==> config.mk <==
export PLATFORM = ihp-sg13g2
export DESIGN_NAME = ldl_align_hunt
export DESIGN_NICKNAME = d
export VERILOG_FILES = /design/src/rtl/ldl_align_hunt.sv
export SDC_FILE = /design/constraint.sdc
export NUM_CORES = 1
export LEC_CHECK = 0
export BUFFER_PORTS_ARGS = -buffer_cell sg13g2_buf_2
export CORE_ASPECT_RATIO = 2
export CORE_UTILIZATION = 24
export DETAILED_ROUTE_END_ITERATION = 6
export SLEW_MARGIN = 15
export SYNTH_ARGS = -nofsm -noshare
export SYNTH_HDL_FRONTEND = slang
export SYNTH_SLANG_ARGS = --single-unit
export TNS_END_PERCENT = 1
==> constraint.sdc <==
create_clock -name clk -period 1.97 [get_ports clk]
set_input_delay 0.0985 -clock clk [delete_from_list [all_inputs] [get_ports clk]]
set_output_delay 0.0985 -clock clk [all_outputs]
set_load 0.01 [all_outputs]
==> src/rtl/ldl_align_hunt.sv <==
// ldl_align_hunt
// Word-alignment hunter for a marker-framed stream. At each marker position
// the incoming word is rotated right by the current step and compared with
// the alignment pattern. Misses while hunting advance the step by one.
// LOCK_CNT consecutive hits declare lock, and LOSS_CNT consecutive misses
// while locked drop lock and restart the hunt. The step and direction
// outputs drive an external ring rotator.
module ldl_align_hunt #(
    parameter int              WIDTH    = 8,
    parameter logic [WIDTH-1:0] PATTERN = 'hB8,
    parameter int              LOCK_CNT = 3,
    parameter int              LOSS_CNT = 2
) (
    input  logic                     clk,
    input  logic                     rst_n,
    input  logic                     in_vld,
    input  logic                     in_mark,
    input  logic [WIDTH-1:0]         in_data,
    input  logic                     resync,
    output logic [$clog2(WIDTH)-1:0] step,
    output logic                     dir,
    output logic                     locked,
    output logic                     slip,
    output logic                     lock_lost
);

    localparam int SW = $clog2(WIDTH);
    localparam int GW = $clog2(LOCK_CNT + 1);
    localparam int MW = $clog2(LOSS_CNT + 1);

    localparam logic [SW-1:0] STEP_MAX  = SW'(WIDTH - 1);
    localparam logic [SW:0]   WIDTH_L   = (SW + 1)'(WIDTH);
    localparam logic [GW-1:0] GOOD_MAX  = GW'(LOCK_CNT);
    localparam logic [GW-1:0] GOOD_LAST = GW'(LOCK_CNT - 1);
    localparam logic [GW-1:0] GOOD_ONE  = GW'(1);
    localparam logic [MW-1:0] MISS_LAST = MW'(LOSS_CNT - 1);
    localparam logic [MW-1:0] MISS_ONE  = MW'(1);

    typedef enum logic [1:0] {
        ST_HUNT   = 2'd0,
        ST_VERIFY = 2'd1,
        ST_LOCK   = 2'd2
    } state_e;

    state_e          state_q, state_d;
    logic [SW-1:0]   step_q, step_d;
    logic [GW-1:0]   good_q, good_d;
    logic [MW-1:0]   miss_q, miss_d;
    logic            locked_q, locked_d;
    logic            slip_q, slip_d;
    logic            lost_q, lost_d;

    logic            check;
    logic            match;
    logic [WIDTH-1:0] rot;
    logic [SW-1:0]   step_adv;

    // Rotate the word right by the registered step and test for the marker;
    // a shift by WIDTH yields zero, so step 0 passes the word through.
    always_comb begin
        rot      = (in_data >> step_q) | (in_data << (WIDTH_L - {1'b0, step_q}));
        match    = (rot == PATTERN);
        check    = in_vld & in_mark;
        step_adv = (step_q == STEP_MAX) ? '0 : step_q + 1'b1;
    end

    // State register: FSM state, step, saturating counters and output pulses.
    // NOTE: sequential state uses non-blocking assignments so every register
    // samples the pre-edge values regardless of statement order.
    always_ff @(posedge clk or negedge rst_n) begin
        if (!rst_n) begin
            state_q  <= ST_HUNT;
            step_q   <= '0;
            good_q   <= '0;
            miss_q   <= '0;
            locked_q <= 1'b0;
            slip_q   <= 1'b0;
            lost_q   <= 1'b0;
        end else begin
            state_q  <= state_d;
            step_q   <= step_d;
            good_q   <= good_d;
            miss_q   <= miss_d;
            locked_q <= locked_d;
            slip_q   <= slip_d;
            lost_q   <= lost_d;
        end
    end

    // Next-state logic: resync overrides any check in the same cycle.
    always_comb begin
        // NOTE: every target gets a default first, so no path can infer a latch.
        state_d = state_q;
        step_d  = step_q;
        good_d  = good_q;
        miss_d  = miss_q;
        slip_d  = 1'b0;
        lost_d  = 1'b0;

        if (resync) begin
            state_d = ST_HUNT;
            good_d  = '0;
            miss_d  = '0;
            lost_d  = (state_q == ST_LOCK);
        end else if (check) begin
            unique case (state_q)
                ST_HUNT: begin
                    if (match) begin
                        good_d = (LOCK_CNT == 1) ? GOOD_MAX : GOOD_ONE;
                        miss_d = '0;
                        state_d = (LOCK_CNT == 1) ? ST_LOCK : ST_VERIFY;
                    end else begin
                        step_d = step_adv;
                        slip_d = 1'b1;
                    end
                end
                ST_VERIFY: begin
                    if (match) begin
                        if (good_q >= GOOD_LAST) begin
                            good_d  = GOOD_MAX;
                            miss_d  = '0;
                            state_d = ST_LOCK;
                        end else begin
                            good_d = good_q + GOOD_ONE;
                        end
                    end else begin
                        state_d = ST_HUNT;
                        good_d  = '0;
                        step_d  = step_adv;
                        slip_d  = 1'b1;
                    end
                end
                ST_LOCK: begin
                    if (match) begin
                        miss_d = '0;
                    end else if (miss_q >= MISS_LAST) begin
                        state_d = ST_HUNT;
                        good_d  = '0;
                        miss_d  = '0;
                        step_d  = step_adv;
                        slip_d  = 1'b1;
                        lost_d  = 1'b1;
                    end else begin
                        miss_d = miss_q + MISS_ONE;
                    end
                end
                default: begin
                    state_d = ST_HUNT;
                    good_d  = '0;
                    miss_d  = '0;
                end
            endcase
        end

        locked_d = (state_d == ST_LOCK);
    end

    // Output logic: all outputs come straight from registers; direction is fixed right.
    always_comb begin
        step      = step_q;
        dir       = 1'b0;
        locked    = locked_q;
        slip      = slip_q;
        lock_lost = lost_q;
    end

endmodule

; Yosys cells after proc, flatten, opt, wreduce, memory -nomap -nowiden
; Index checks and enable logic that the tools add are counted.
; W data, S select, Z words.
[word_totals]
out_inout_bits = 7
ff_bits = 12
inputBits = 13
[op_classes]
n_eq_ne = 13
addsub = 4
shifts = 2
magnitude_cmp = 2
reduce_logical = 7
mux = 38
n_bitwise = 3
[ops]
columns = op, count
row1 = $mux W2, 21
row2 = $pmux W2 S3, 3
row3 = $mux W3, 4
row4 = $ne A3 B3 Y1 const B, 4
row5 = $eq A8 B8 Y1 const B, 1
row6 = $mux W1, 8
row7 = $or A8 B8 Y8, 1
row8 = $reduce_and A4 Y1, 2
row9 = $shl A8 B4 Y8, 1
row10 = $shr A8 B3 Y8, 1
row11 = $pmux W3 S2, 1
row12 = $reduce_and A6 Y1, 1
row13 = $add A2 B1 Y2 const B, 2
row14 = $eq A2 B2 Y1 const B, 2
row15 = $ne A2 B2 Y1 const B, 2
row16 = $reduce_bool A2 Y1, 2
row17 = $sub A4 B3 Y4 const A, 1
row18 = $add A3 B1 Y3 const B, 1
row19 = $eq A3 B3 Y1 const B, 1
row20 = $ne A3 B2 Y1 const B, 1
row21 = $eq A2 B1 Y1 const B, 1
row22 = $ge A2 B1 Y1 const B, 1
row23 = $ge A2 B2 Y1 const B, 1
row24 = $logic_not A2 Y1, 1
row25 = 5 further kinds, 5

; Depth between registers and ports, before layout
; Gate-level depths: netlist (run 1).
[depth]
ltp_word = 9
mapped_depth = 10
mapped_depth_nobuf = 7

; Least setup slack after synthesis (run 1)
; OpenSTA, ideal clock, no wires.
[synth_path]
path_type = reg-to-reg
startpoint = register step_q[1], in the netlist step[1]
endpoint = register good_q[1]
slack_ps = 576
n_path_buf = 2
t_arrival_ps = 1255
required_ps = 1832
setup_time_ps = 138
path_stages_with_launch = 10
path_cell_list = dfrbpq_1 > buf_16 > nand2b_2 > o21ai_1 > a221oi_1 > nor4_2 > and2_1 > buf_8 > mux2_1 > a221oi_1
[synth_via]
elab_chain_cells = 8
[synth_rtl]
columns = item, line
row1 = "start, declared", 46  ; logic [SW-1:0] step_q, step_d;
row2 = "start signal, assigned", 81  ; step_q <= step_d;
row3 = $sub A4 B3 Y4, 61  ; rot = (in_data >> step_q) | (in_data << (WIDTH_L - {1'b0, step_q}));
row4 = $shl A8 B4 Y8, 61
row5 = $or A8 B8 Y8 (*), 61
row6 = $eq A8 B8 Y1 (*), 62  ; match = (rot == PATTERN);
row7 = $mux W2, 118  ; if (match) begin
row8 = $pmux W2 S3, 106  ; unique case (state_q)
row9 = $mux W2, 105  ; end else if (check) begin
row10 = $mux W2, 100  ; if (resync) begin
row11 = "end signal, assigned", 82  ; good_q <= good_d;
row12 = "end, declared", 47  ; logic [GW-1:0] good_q, good_d;
; Mark *: on every way between the ends. The rest lies on a longest branch, timed or not. The select of a mux whose other input is x is not followed.
; A chain may end at the register's enable or synchronous reset.

; Worst setup path in the final report (run 1)
[layout_path]
startpoint = register step_q[1], in the netlist step[1]
endpoint = register good_q[0]
; Same word-level chain as after synthesis.

==> key figures, run 1 <==
Drt
  – DRT Pass-1 Iters: 4
  – Drc violations: 0
  – Drt wl/cell: 26.0 microns
  – Initial DRC Count: 96
  – Vias: 1155
  – Antenna Nets Post-Route: 0
  – Final WL: 4.48 mm
  – Vias per inst: 6.72

Timing
  – Achievable Freq: 599 MHz
  – Max-fanout violation count: 0
  – Final worst path period share: 84.8%
  – Setup_tns: 0 ns
  – RSZ-0062 raised after global routing: false
  – Final Critical Period: 1.67 ns
  – Fin worst setup slack: 0.299 ns
  – Slew HR: 90.5%
  – Clock skew: 0.00739 ns
  – Final hold violation count: 0
  – Final setup vio count: 0
  – Worst-Margin Slew: 0.237 ns
  – Max-slew violations: 0

Setup path
  – CP endpoint: good_q[0]
  – Reg2Reg Setup Slack: 0.30 ns
  – Critical path arrival: 1.68 ns
  – Critical Path RT: 1.98 ns
  – Critical path's slowest cell: dfrbpq_1
  – Worst reg2reg endpoint: good_q[0]
  – CP max stage delay: 0.27 ns
  – CP Max Fanout: 8
  – Bufs and invs on worst path: 2
  – Setup crit end kind: register
  – Cell family with most CP delay: simple AND/OR/NAND/NOR gates
  – Crit-path cells: buf_1, buf_1, nand2_1, o21ai_1, a22oi_1, a22oi_1, and2_1, a21oi_1, nor4_1
  – Worst Setup Start Kind: register
  – Critical path launch point: step[1]
  – Reg2Reg Depth: 9
  – Worst path depth: 9
  – WS Path Type: register to register
  – Worst flop-to-flop path startpoint: step[1]

Layout
  – Fin nets: 186
  – Fillers: 574
  – Fraction of layout cells with a size suffix above 1: 15.1%
  – Area Growth Syn to Fin: 7.51%
  – Final Non-Filler Cells: 172
  – Commonest non-fill, non-tap cell in the layout: o21ai_1
  – Ant diodes: 0
  – Commonest cells after routing, fill and taps aside: o21ai_1, buf_2, buf_1, a21oi_1, dfrbpq_1
  – Design area: 2100 sq um

GRT
  – Vias in the first global route: 1089
  – Initial antenna violation count: 0
  – Pin count of the biggest net entering global routing: 9
  – GRT overflow: 0
  – First-pass GRT wire length: 6.98 mm
  – GRT Util Overall: 4.09%

Placed design
  – Placer Congestion: 0.518
  – Dpl ws: 0.295 ns
  – Final HPWL DP: 3.70 mm
  – Post-DP Area: 2060 sq um
  – DP Cell Count: 168
  – PortBufs: 18

Clock network
  – Worst-Skew Late Latency: 0.17 ns
  – Root Driver: buf_4
  – CTS Buf Count: 3
  – Clk slew on worst S/H paths: 0.05 ns
  – Cts hold-fix bufs: 0
  – Worst-case clock buffer depth: 2
  – CTS tree: built
  – CTS HTree Levels: 1
  – Post-CTS Resized: 0
  – CTS sink count: 11
  – Post-CTS Setup Inserts: 0

Power
  – Total power: 0.931 mW
  – Power Density: 442 nW/um^2
  – Reg power frac: 40.1%
  – Psw: 0.323 mW
  – Leak: 364 nW
  – Cell-internal power: 0.608 mW
  – Worst VDD drop: 1.63 mV
  – Logic pwr share: 48.2%
  – Switching portion of total power: 34.7%
  – Clk pwr share: 11.7%

Floorplanning
  – Core ar.: 7900 sq um
  – Horiz. Die Dim: 98.9 microns
  – Die area: 16100 sq um
  – Num tapcells: 0
  – Die height: 163 microns
  – Initial Util: 24.8%
  – Placement row count: 33
  – I/O pin count: 20

Yosys
  – Yosys cell types: 33
  – FF+latch count, synth: 11
  – Post-Syn Instances: 143
  – Synthesized Nets: 156
  – Post-synthesis cell area: 1960 sq um
  – Mean Syn Cell Area: 13.7 sq um
  – Ys Warns: 1
  – Sequential area share after synthesis: 27.5%

Run
  – Number of max-cap violations: 0

Status
  – Status: complete, no violations

Worst hold path
  – Min-Delay Path Class: primary input to register
## kinds of logic after synthesis
family                    synth area share [%]
xor gates and xnor gates                  2.22
other                                    0.371
DFF                                       27.5
buffers and inverters                     12.1
muxes                                     4.73
and+or+nand+nor                           29.9
AOI/OAI and AO/OA                         23.1
## power by group through the flow
| stage | logic (mW) | clock network [mW] | registers, mW |
|---|---|---|---|
| 2_1_floorplan | 0.395 | 0 | 0.382 |
| 3_3_place_gp | 0.447 | 0 | 0.377 |
| 3_5_place_dp | 0.445 | 0 | 0.378 |
| 4_1_cts | 0.448 | 0.111 | 0.374 |
| 5_1_grt | 0.493 | 0.120 | 0.378 |
| 6_report | 0.449 | 0.109 | 0.374 |
## registers in the layout, summed over array words and instances, names as in the netlist
| signal | count |
|---|---|
| step | 3 |
| good_q | 2 |
| lock_lost | 1 |
| state_q | 2 |
| slip | 1 |
| miss_q | 1 |
| locked | 1 |
## per-layer routing
| metal | routed length (microns) | track usage (%) | share of wire, % |
|---|---|---|---|
| Metal2 | 2460 | 12.3 | 55 |
| Metal3 | 1530 | 4.74 | 34 |
| Metal4 | 491 | 0.210 | 11 |
| Metal5 | 0 | 0 | 0 |
## cell type report
cell class	count	area, sq um	share of cell area [%]
clock inverter	1	5.44	0.259
clock buffer	3	43.5	2.07
inverter	9	49.0	2.33
multi-input combinational	112	1170	55.8
sequential	11	539	25.6
timing repair buffer	35	287	13.6
tie	1	7.26	0.345
## cell usage after synthesis (all sizes together)
library cell,instances,area (sq um)
o21ai,20,181
a21oi,13,118
dfrbpq,11,539
buf,10,189
inv,9,49.0
nand2,9,68.9
nor2,8,58.1
nor2b,8,72.6
nand2b,7,68.9
and2,6,54.4
a221oi,5,72.6
a22oi,5,54.2
nor4,5,76.2
nand3b,4,50.8
nor3,4,36.3
mux2,3,54.4
nand3,3,27.2
a21o,2,25.4
and4,2,29.0
or2,2,20.0
xnor2,2,29.0
and3,1,12.7
mux4,1,38.1
nand4,1,10.9
tielo,1,7.26
xor2,1,14.5
## worst min-delay path by stage
| stage | slack [ns] | endpoint | start | depth (start not counted) |
|---|---|---|---|---|
| 3_3_place_gp | 0.26 | state_q[0] | resync | 2 |
| 3_5_place_dp | 0.27 | state_q[1] | resync | 2 |
| 6_report | 0.08 | state_q[1] | resync | 2 |
| 4_1_cts | 0.08 | state_q[1] | resync | 2 |
| 2_1_floorplan | 0.20 | good_q[0] | rst_n | 0 |
| 5_1_grt | 0.08 | state_q[0] | resync | 2 |
## through the flow
step | util (%) | hold slack, ns
3_5_place_dp | 26.0 | 0.269
4_1_cts | 26.6 | 0.0806
5_1_grt | 26.6 | 0.0828
3_3_place_gp | 26.0 | 0.261
2_1_floorplan | - | 0.196
6_report | 26.6 | 0.0775
## worst reg2reg max path: cells and delay by family, from the launching register on
family          cells  stage delay [ns]
flops               1             0.27
buf+inv             2             0.34
compound gates      4             0.42
simple gates        3             0.49
No activity file was read; power rests on OpenSTA's default activity.
==> run 2, diff against run 1 <==
- clock period: 1.97 -> 1.3 ns (I/O delays scaled with it)
==> run 2 against run 1 <==
The run now ends with setup timing unresolved. Clock-buffer cell count is the same. Final cell count grew 7.0%. Clock power grew 49%. Largest cell class unchanged. Utilization grew 1.9 points. Largest power group unchanged. Total power grew 66%.
==> key figures, run 2 (synthesized netlist as in run 1, its figures left out) <==
Power
  – Leak: 357 nW
  – Total power: 1.54 mW
  – Worst VDD drop: 5.23 mV
  – Power Density: 683 nW/um^2

Timing
  – Clock skew: 0.00378 ns
  – Final Critical Period: 1.37 ns
  – RSZ-0062 raised after global routing: true
  – Final setup vio count: 10
  – Max-slew violations: 0
  – Final hold slack: 0.0518 ns
  – Setup_tns: -0.321 ns
  – Slew HR: 90.5%
  – Max-fanout violation count: 0
  – Worst-Margin Slew: 0.238 ns
  – Fin worst setup slack: -0.0742 ns
  – Final worst path period share: 106%
  – Final hold violation count: 0
  – Achievable Freq: 728 MHz

Floorplanning
  – Die area: 16100 sq um
  – I/O pin count: 20
  – Placement row count: 33
  – Num tapcells: 0
  – Core ar.: 7900 sq um
  – Horiz. Die Dim: 98.9 microns
  – Die height: 163 microns
  – Initial Util: 24.8%

Setup path
  – CP Max Fanout: 8
  – Critical Path RT: 1.33 ns
  – Worst Setup Start Kind: register
  – CP max stage delay: 0.23 ns
  – Crit-path cells: buf_2, and2_1, mux2_1, a221oi_1, nor4_2, and2_2, mux2_1, a221oi_1
  – Reg2Reg Depth: 8
  – Setup crit end kind: register
  – WS Path Type: register to register
  – Critical path's slowest cell: dfrbpq_2
  – Critical path arrival: 1.41 ns

GRT
  – Initial antenna violation count: 0
  – Vias in the first global route: 1091
  – GRT Util Overall: 3.82%
  – First-pass GRT wire length: 6.70 mm
  – Pin count of the biggest net entering global routing: 9
  – GRT overflow: 0

Layout
  – Fillers: 575
  – Area Growth Syn to Fin: 15.3%
  – Design area: 2260 sq um
  – Commonest non-fill, non-tap cell in the layout: buf_2
  – Number of flip-flops in the largest register: 3
  – Fraction of layout cells with a size suffix above 1: 20.7%
  – Ant diodes: 0
  – Final Non-Filler Cells: 184
  – Fin nets: 198
  – Commonest cells after routing, fill and taps aside: buf_2, o21ai_1, buf_1, a21oi_1, inv_1
  – Final Util: 28.6%

Placed design
  – Final HPWL DP: 3.52 mm
  – Placer Congestion: 0.536
  – Post-DP Area: 2170 sq um
  – PortBufs: 18
  – DP Cell Count: 176
  – Dpl ws: -0.116 ns

Clock network
  – CTS Buf Count: 3
  – Clk slew on worst S/H paths: 0.04 ns
  – Root Driver: buf_4
  – Worst-case clock buffer depth: 2
  – CTS HTree Levels: 1
  – CTS sink count: 11
  – CTS tree: built
  – Worst-Skew Late Latency: 0.17 ns
  – Cts hold-fix bufs: 0

Drt
  – Initial DRC Count: 111
  – Vias per inst: 6.35
  – Antenna Nets Post-Route: 0
  – Final WL: 4.26 mm
  – DRT Pass-1 Iters: 4
  – Drt wl/cell: 23.1 microns
  – Drc violations: 0
  – Vias: 1169

Worst hold path
  – Hold Path Depth: 2
  – Min-Delay Path Class: primary input to register

Status
  – Status: complete, but fails checks
  – Failing checks: setup timing

Run
  – Number of max-cap violations: 0
-- run 2: changes by cell type in the layout (fill, tap and decap cells not counted), sizes merged --
cell / before / now
buf: 38 / 50
-- run 2: area by class of cell --
| cell class | instances | area (sq um) | share of cell area [%] |
|---|---|---|---|
| multi-input cells | 112 | 1180 | 52.1 |
| repair buffers | 47 | 434 | 19.2 |
| inverters | 9 | 49.0 | 2.17 |
| clock inverters | 1 | 5.44 | 0.241 |
| tie cells | 1 | 7.26 | 0.322 |
| flip-flops and latches | 11 | 543 | 24.0 |
| clock buffers | 3 | 43.5 | 1.93 |
-- run 2: metal layers --
metal	part of all wire [%]	vias up	routed length, microns	global-route usage (%)
Metal5	0	-	0	0
Metal2	60	528	2550	11.5
Metal4	5.4	0	232	0.360
Metal1	-	599	-	-
Metal3	35	42	1470	4.30
-- run 2: path summary, 6_finish.rpt --
check	slack, ns	to	from
setup / recovery	-0.07	good_q[1]	step[1]
setup reg to reg	-0.07	good_q[1]	step[1]
hold reg to reg	0.37	state_q[0]	state_q[0]
hold / removal	0.05	state_q[0]	resync
max in group asynchronous	0.91	step[0]	rst_n
min in group asynchronous	0.09	lock_lost	rst_n
-- run 2: power breakdown --
group	switching, mW	internal [mW]	total (mW)
clock	0.0741	0.0872	0.162
sequential	0.0400	0.532	0.572
combinational	0.385	0.424	0.809
total	0.499	1.04	1.54
-- run 2: repair_timing --
item / CTS / global route
setup buffers: 2 / 2
pin swaps: 7 / 2
endpoints found under the setup margin: 8 / 11
resized for setup: 6 / 0
gates cloned: 0 / 0
-- run 2: worst max-delay path, delay by kind of cell, from the launching register on --
family | cells | cell delay [ns]
buffers and inverters | 1 | 0.10
AOI/OAI and AO/OA | 2 | 0.23
DFF | 1 | 0.23
muxes | 2 | 0.27
and+or+nand+nor | 3 | 0.41
==> run 3, diff against run 2 <==
- RECOVER_POWER: default -> 25
==> run 3 against run 2 <==
The flow still finishes with violations (setup timing). Largest cell class unchanged. Worst setup slack hardly changed. Clock skew is the same. Wire length is essentially flat. Global-route usage unchanged. Worst hold slack unchanged. Clock power hardly changed. Register-to-register slack about the same. Clock-buffer cell count is the same. First-iteration DRC count stayed put. Maximum frequency hardly changed.
==> key figures, run 3 (synthesized netlist as in run 1, its figures left out) <==
Status
  – Status: complete, but fails checks
  – Failing checks: setup timing

Power
  – Total power: 1.54 mW
  – Worst VDD drop: 5.23 mV
  – Leak: 357 nW
  – Power Density: 683 nW/um^2

Setup path
  – Critical path's slowest cell: dfrbpq_2
  – Worst Setup Start Kind: register
  – Setup crit end kind: register
  – Critical Path RT: 1.33 ns
  – Cell family with most CP delay: simple AND/OR/NAND/NOR gates
  – WS Path Type: register to register
  – CP Max Fanout: 8
  – CP max stage delay: 0.23 ns
  – Crit-path cells: buf_2, and2_1, mux2_1, a221oi_1, nor4_2, and2_2, mux2_1, a221oi_1
  – Critical path arrival: 1.41 ns
  – Bufs and invs on worst path: 1

Layout
  – Seq. cell area: 543 sq um
  – Design area: 2260 sq um
  – Number of flip-flops in the largest register: 3
  – Fillers: 576
  – Fraction of layout cells with a size suffix above 1: 20.1%
  – Multi-input logic area: 1180 sq um
  – Final Util: 28.5%
  – Ant diodes: 0
  – Commonest non-fill, non-tap cell in the layout: buf_2
  – Commonest cells after routing, fill and taps aside: buf_2, buf_1, o21ai_1, a21oi_1, inv_1
  – Fin nets: 198
  – Area Growth Syn to Fin: 15.2%

Clock network
  – Worst-Skew Late Latency: 0.17 ns
  – CTS tree: built
  – Worst-case clock buffer depth: 2
  – CTS HTree Levels: 1
  – Root Driver: buf_4
  – Cts hold-fix bufs: 0
  – CTS sink count: 11
  – Clk slew on worst S/H paths: 0.04 ns
  – CTS Buf Count: 3

Floorplanning
  – Horiz. Die Dim: 98.9 microns
  – Die area: 16100 sq um
  – Placement row count: 33
  – Die height: 163 microns
  – I/O pin count: 20
  – Core ar.: 7900 sq um
  – Num tapcells: 0
  – Initial Util: 24.8%

GRT
  – Pin count of the biggest net entering global routing: 9
  – Metal3 Use GR: 4.30%
  – Metal4 global-route usage: 0.360%
  – Global route hottest layer: Metal2
  – GRT overflow: 0
  – Initial antenna violation count: 0
  – GRT Util Overall: 3.82%
  – Global Route Metal2 Usage: 11.5%
  – Vias in the first global route: 1091
  – First-pass GRT wire length: 6.70 mm

Drt
  – Initial DRC Count: 111
  – Final WL: 4.25 mm
  – DR WL Metal3: 1.47 mm
  – Metal4 WL: 232 microns
  – Antenna Nets Post-Route: 0
  – Drt wl/cell: 23.1 microns
  – Metal2 wire length: 2.55 mm
  – DRT Pass-1 Iters: 4
  – Drc violations: 0
  – Vias per inst: 6.35
  – Vias: 1169

Placed design
  – Placer Congestion: 0.536
  – PortBufs: 18
  – Final HPWL DP: 3.52 mm
  – Post-DP Area: 2170 sq um

Timing
  – Final Critical Period: 1.37 ns
  – Worst-Margin Slew: 0.238 ns
  – Slew HR: 90.5%
  – Final setup vio count: 10
  – Final hold violation count: 0
  – Clock skew: 0.00378 ns
  – Achievable Freq: 728 MHz
  – Fin worst setup slack: -0.0743 ns
  – Setup_tns: -0.322 ns
  – Final worst path period share: 106%
  – RSZ-0062 raised after global routing: true
  – Final hold slack: 0.0518 ns
  – Max-fanout violation count: 0
  – Max-slew violations: 0

Worst hold path
  – Min-Delay Path Class: primary input to register

Run
  – Number of max-cap violations: 0
[run 3: layout make-up]
type | count | share of cell area (%)
timing repair buffer | 47 | 19.1
sequential | 11 | 24.1
tie | 1 | 0.322
inverter | 9 | 2.17
clock buffer | 3 | 1.93
multi-input combinational | 112 | 52.1
clock inverter | 1 | 0.241
[run 3: per-layer routing]
layer,vias to the layer above,part of all wire [%]
Metal5,-,0
Metal4,0,5.5
Metal3,42,35
Metal2,528,60
Metal1,599,-
[run 3: power by group]
group | switching (mW) | internal [mW]
clock | 0.0741 | 0.0872
combinational | 0.385 | 0.424
sequential | 0.0400 | 0.532
[run 3: path summary, 6_finish.rpt]
path,end,startpoint,cells past startpoint,slack [ns]
max,good_q[1],step[1],8,-0.07
min,state_q[0],resync,2,0.05
max reg2reg,good_q[1],step[1],8,-0.07
min reg2reg,state_q[0],state_q[0],2,0.37
max in group asynchronous,step[0],rst_n,2,0.87
min in group asynchronous,lock_lost,rst_n,1,0.13
[run 3: what timing repair did]
item	4_1_cts	5_1_grt
setup endpoints to repair	8	11
gates resized for setup	6	0
setup buffers	2	2
pin swaps	7	2
[run 3: worst reg2reg max path: stages (launching register included)]
cell,delay (ns)
dfrbpq_2,0.23
buf_2,0.10
and2_1,0.09
mux2_1,0.10
a221oi_1,0.10
nor4_2,0.15
and2_2,0.17
mux2_1,0.17
a221oi_1,0.13
[run 3: per-stage QoR]
step | instances | worst slack, ns
CTS | 182 | -0.0610
global placement | 176 | -0.105
global route | 184 | -0.185
detailed placement | 176 | -0.116
floorplan | 143 | -0.0149
finish | 184 | -0.0743
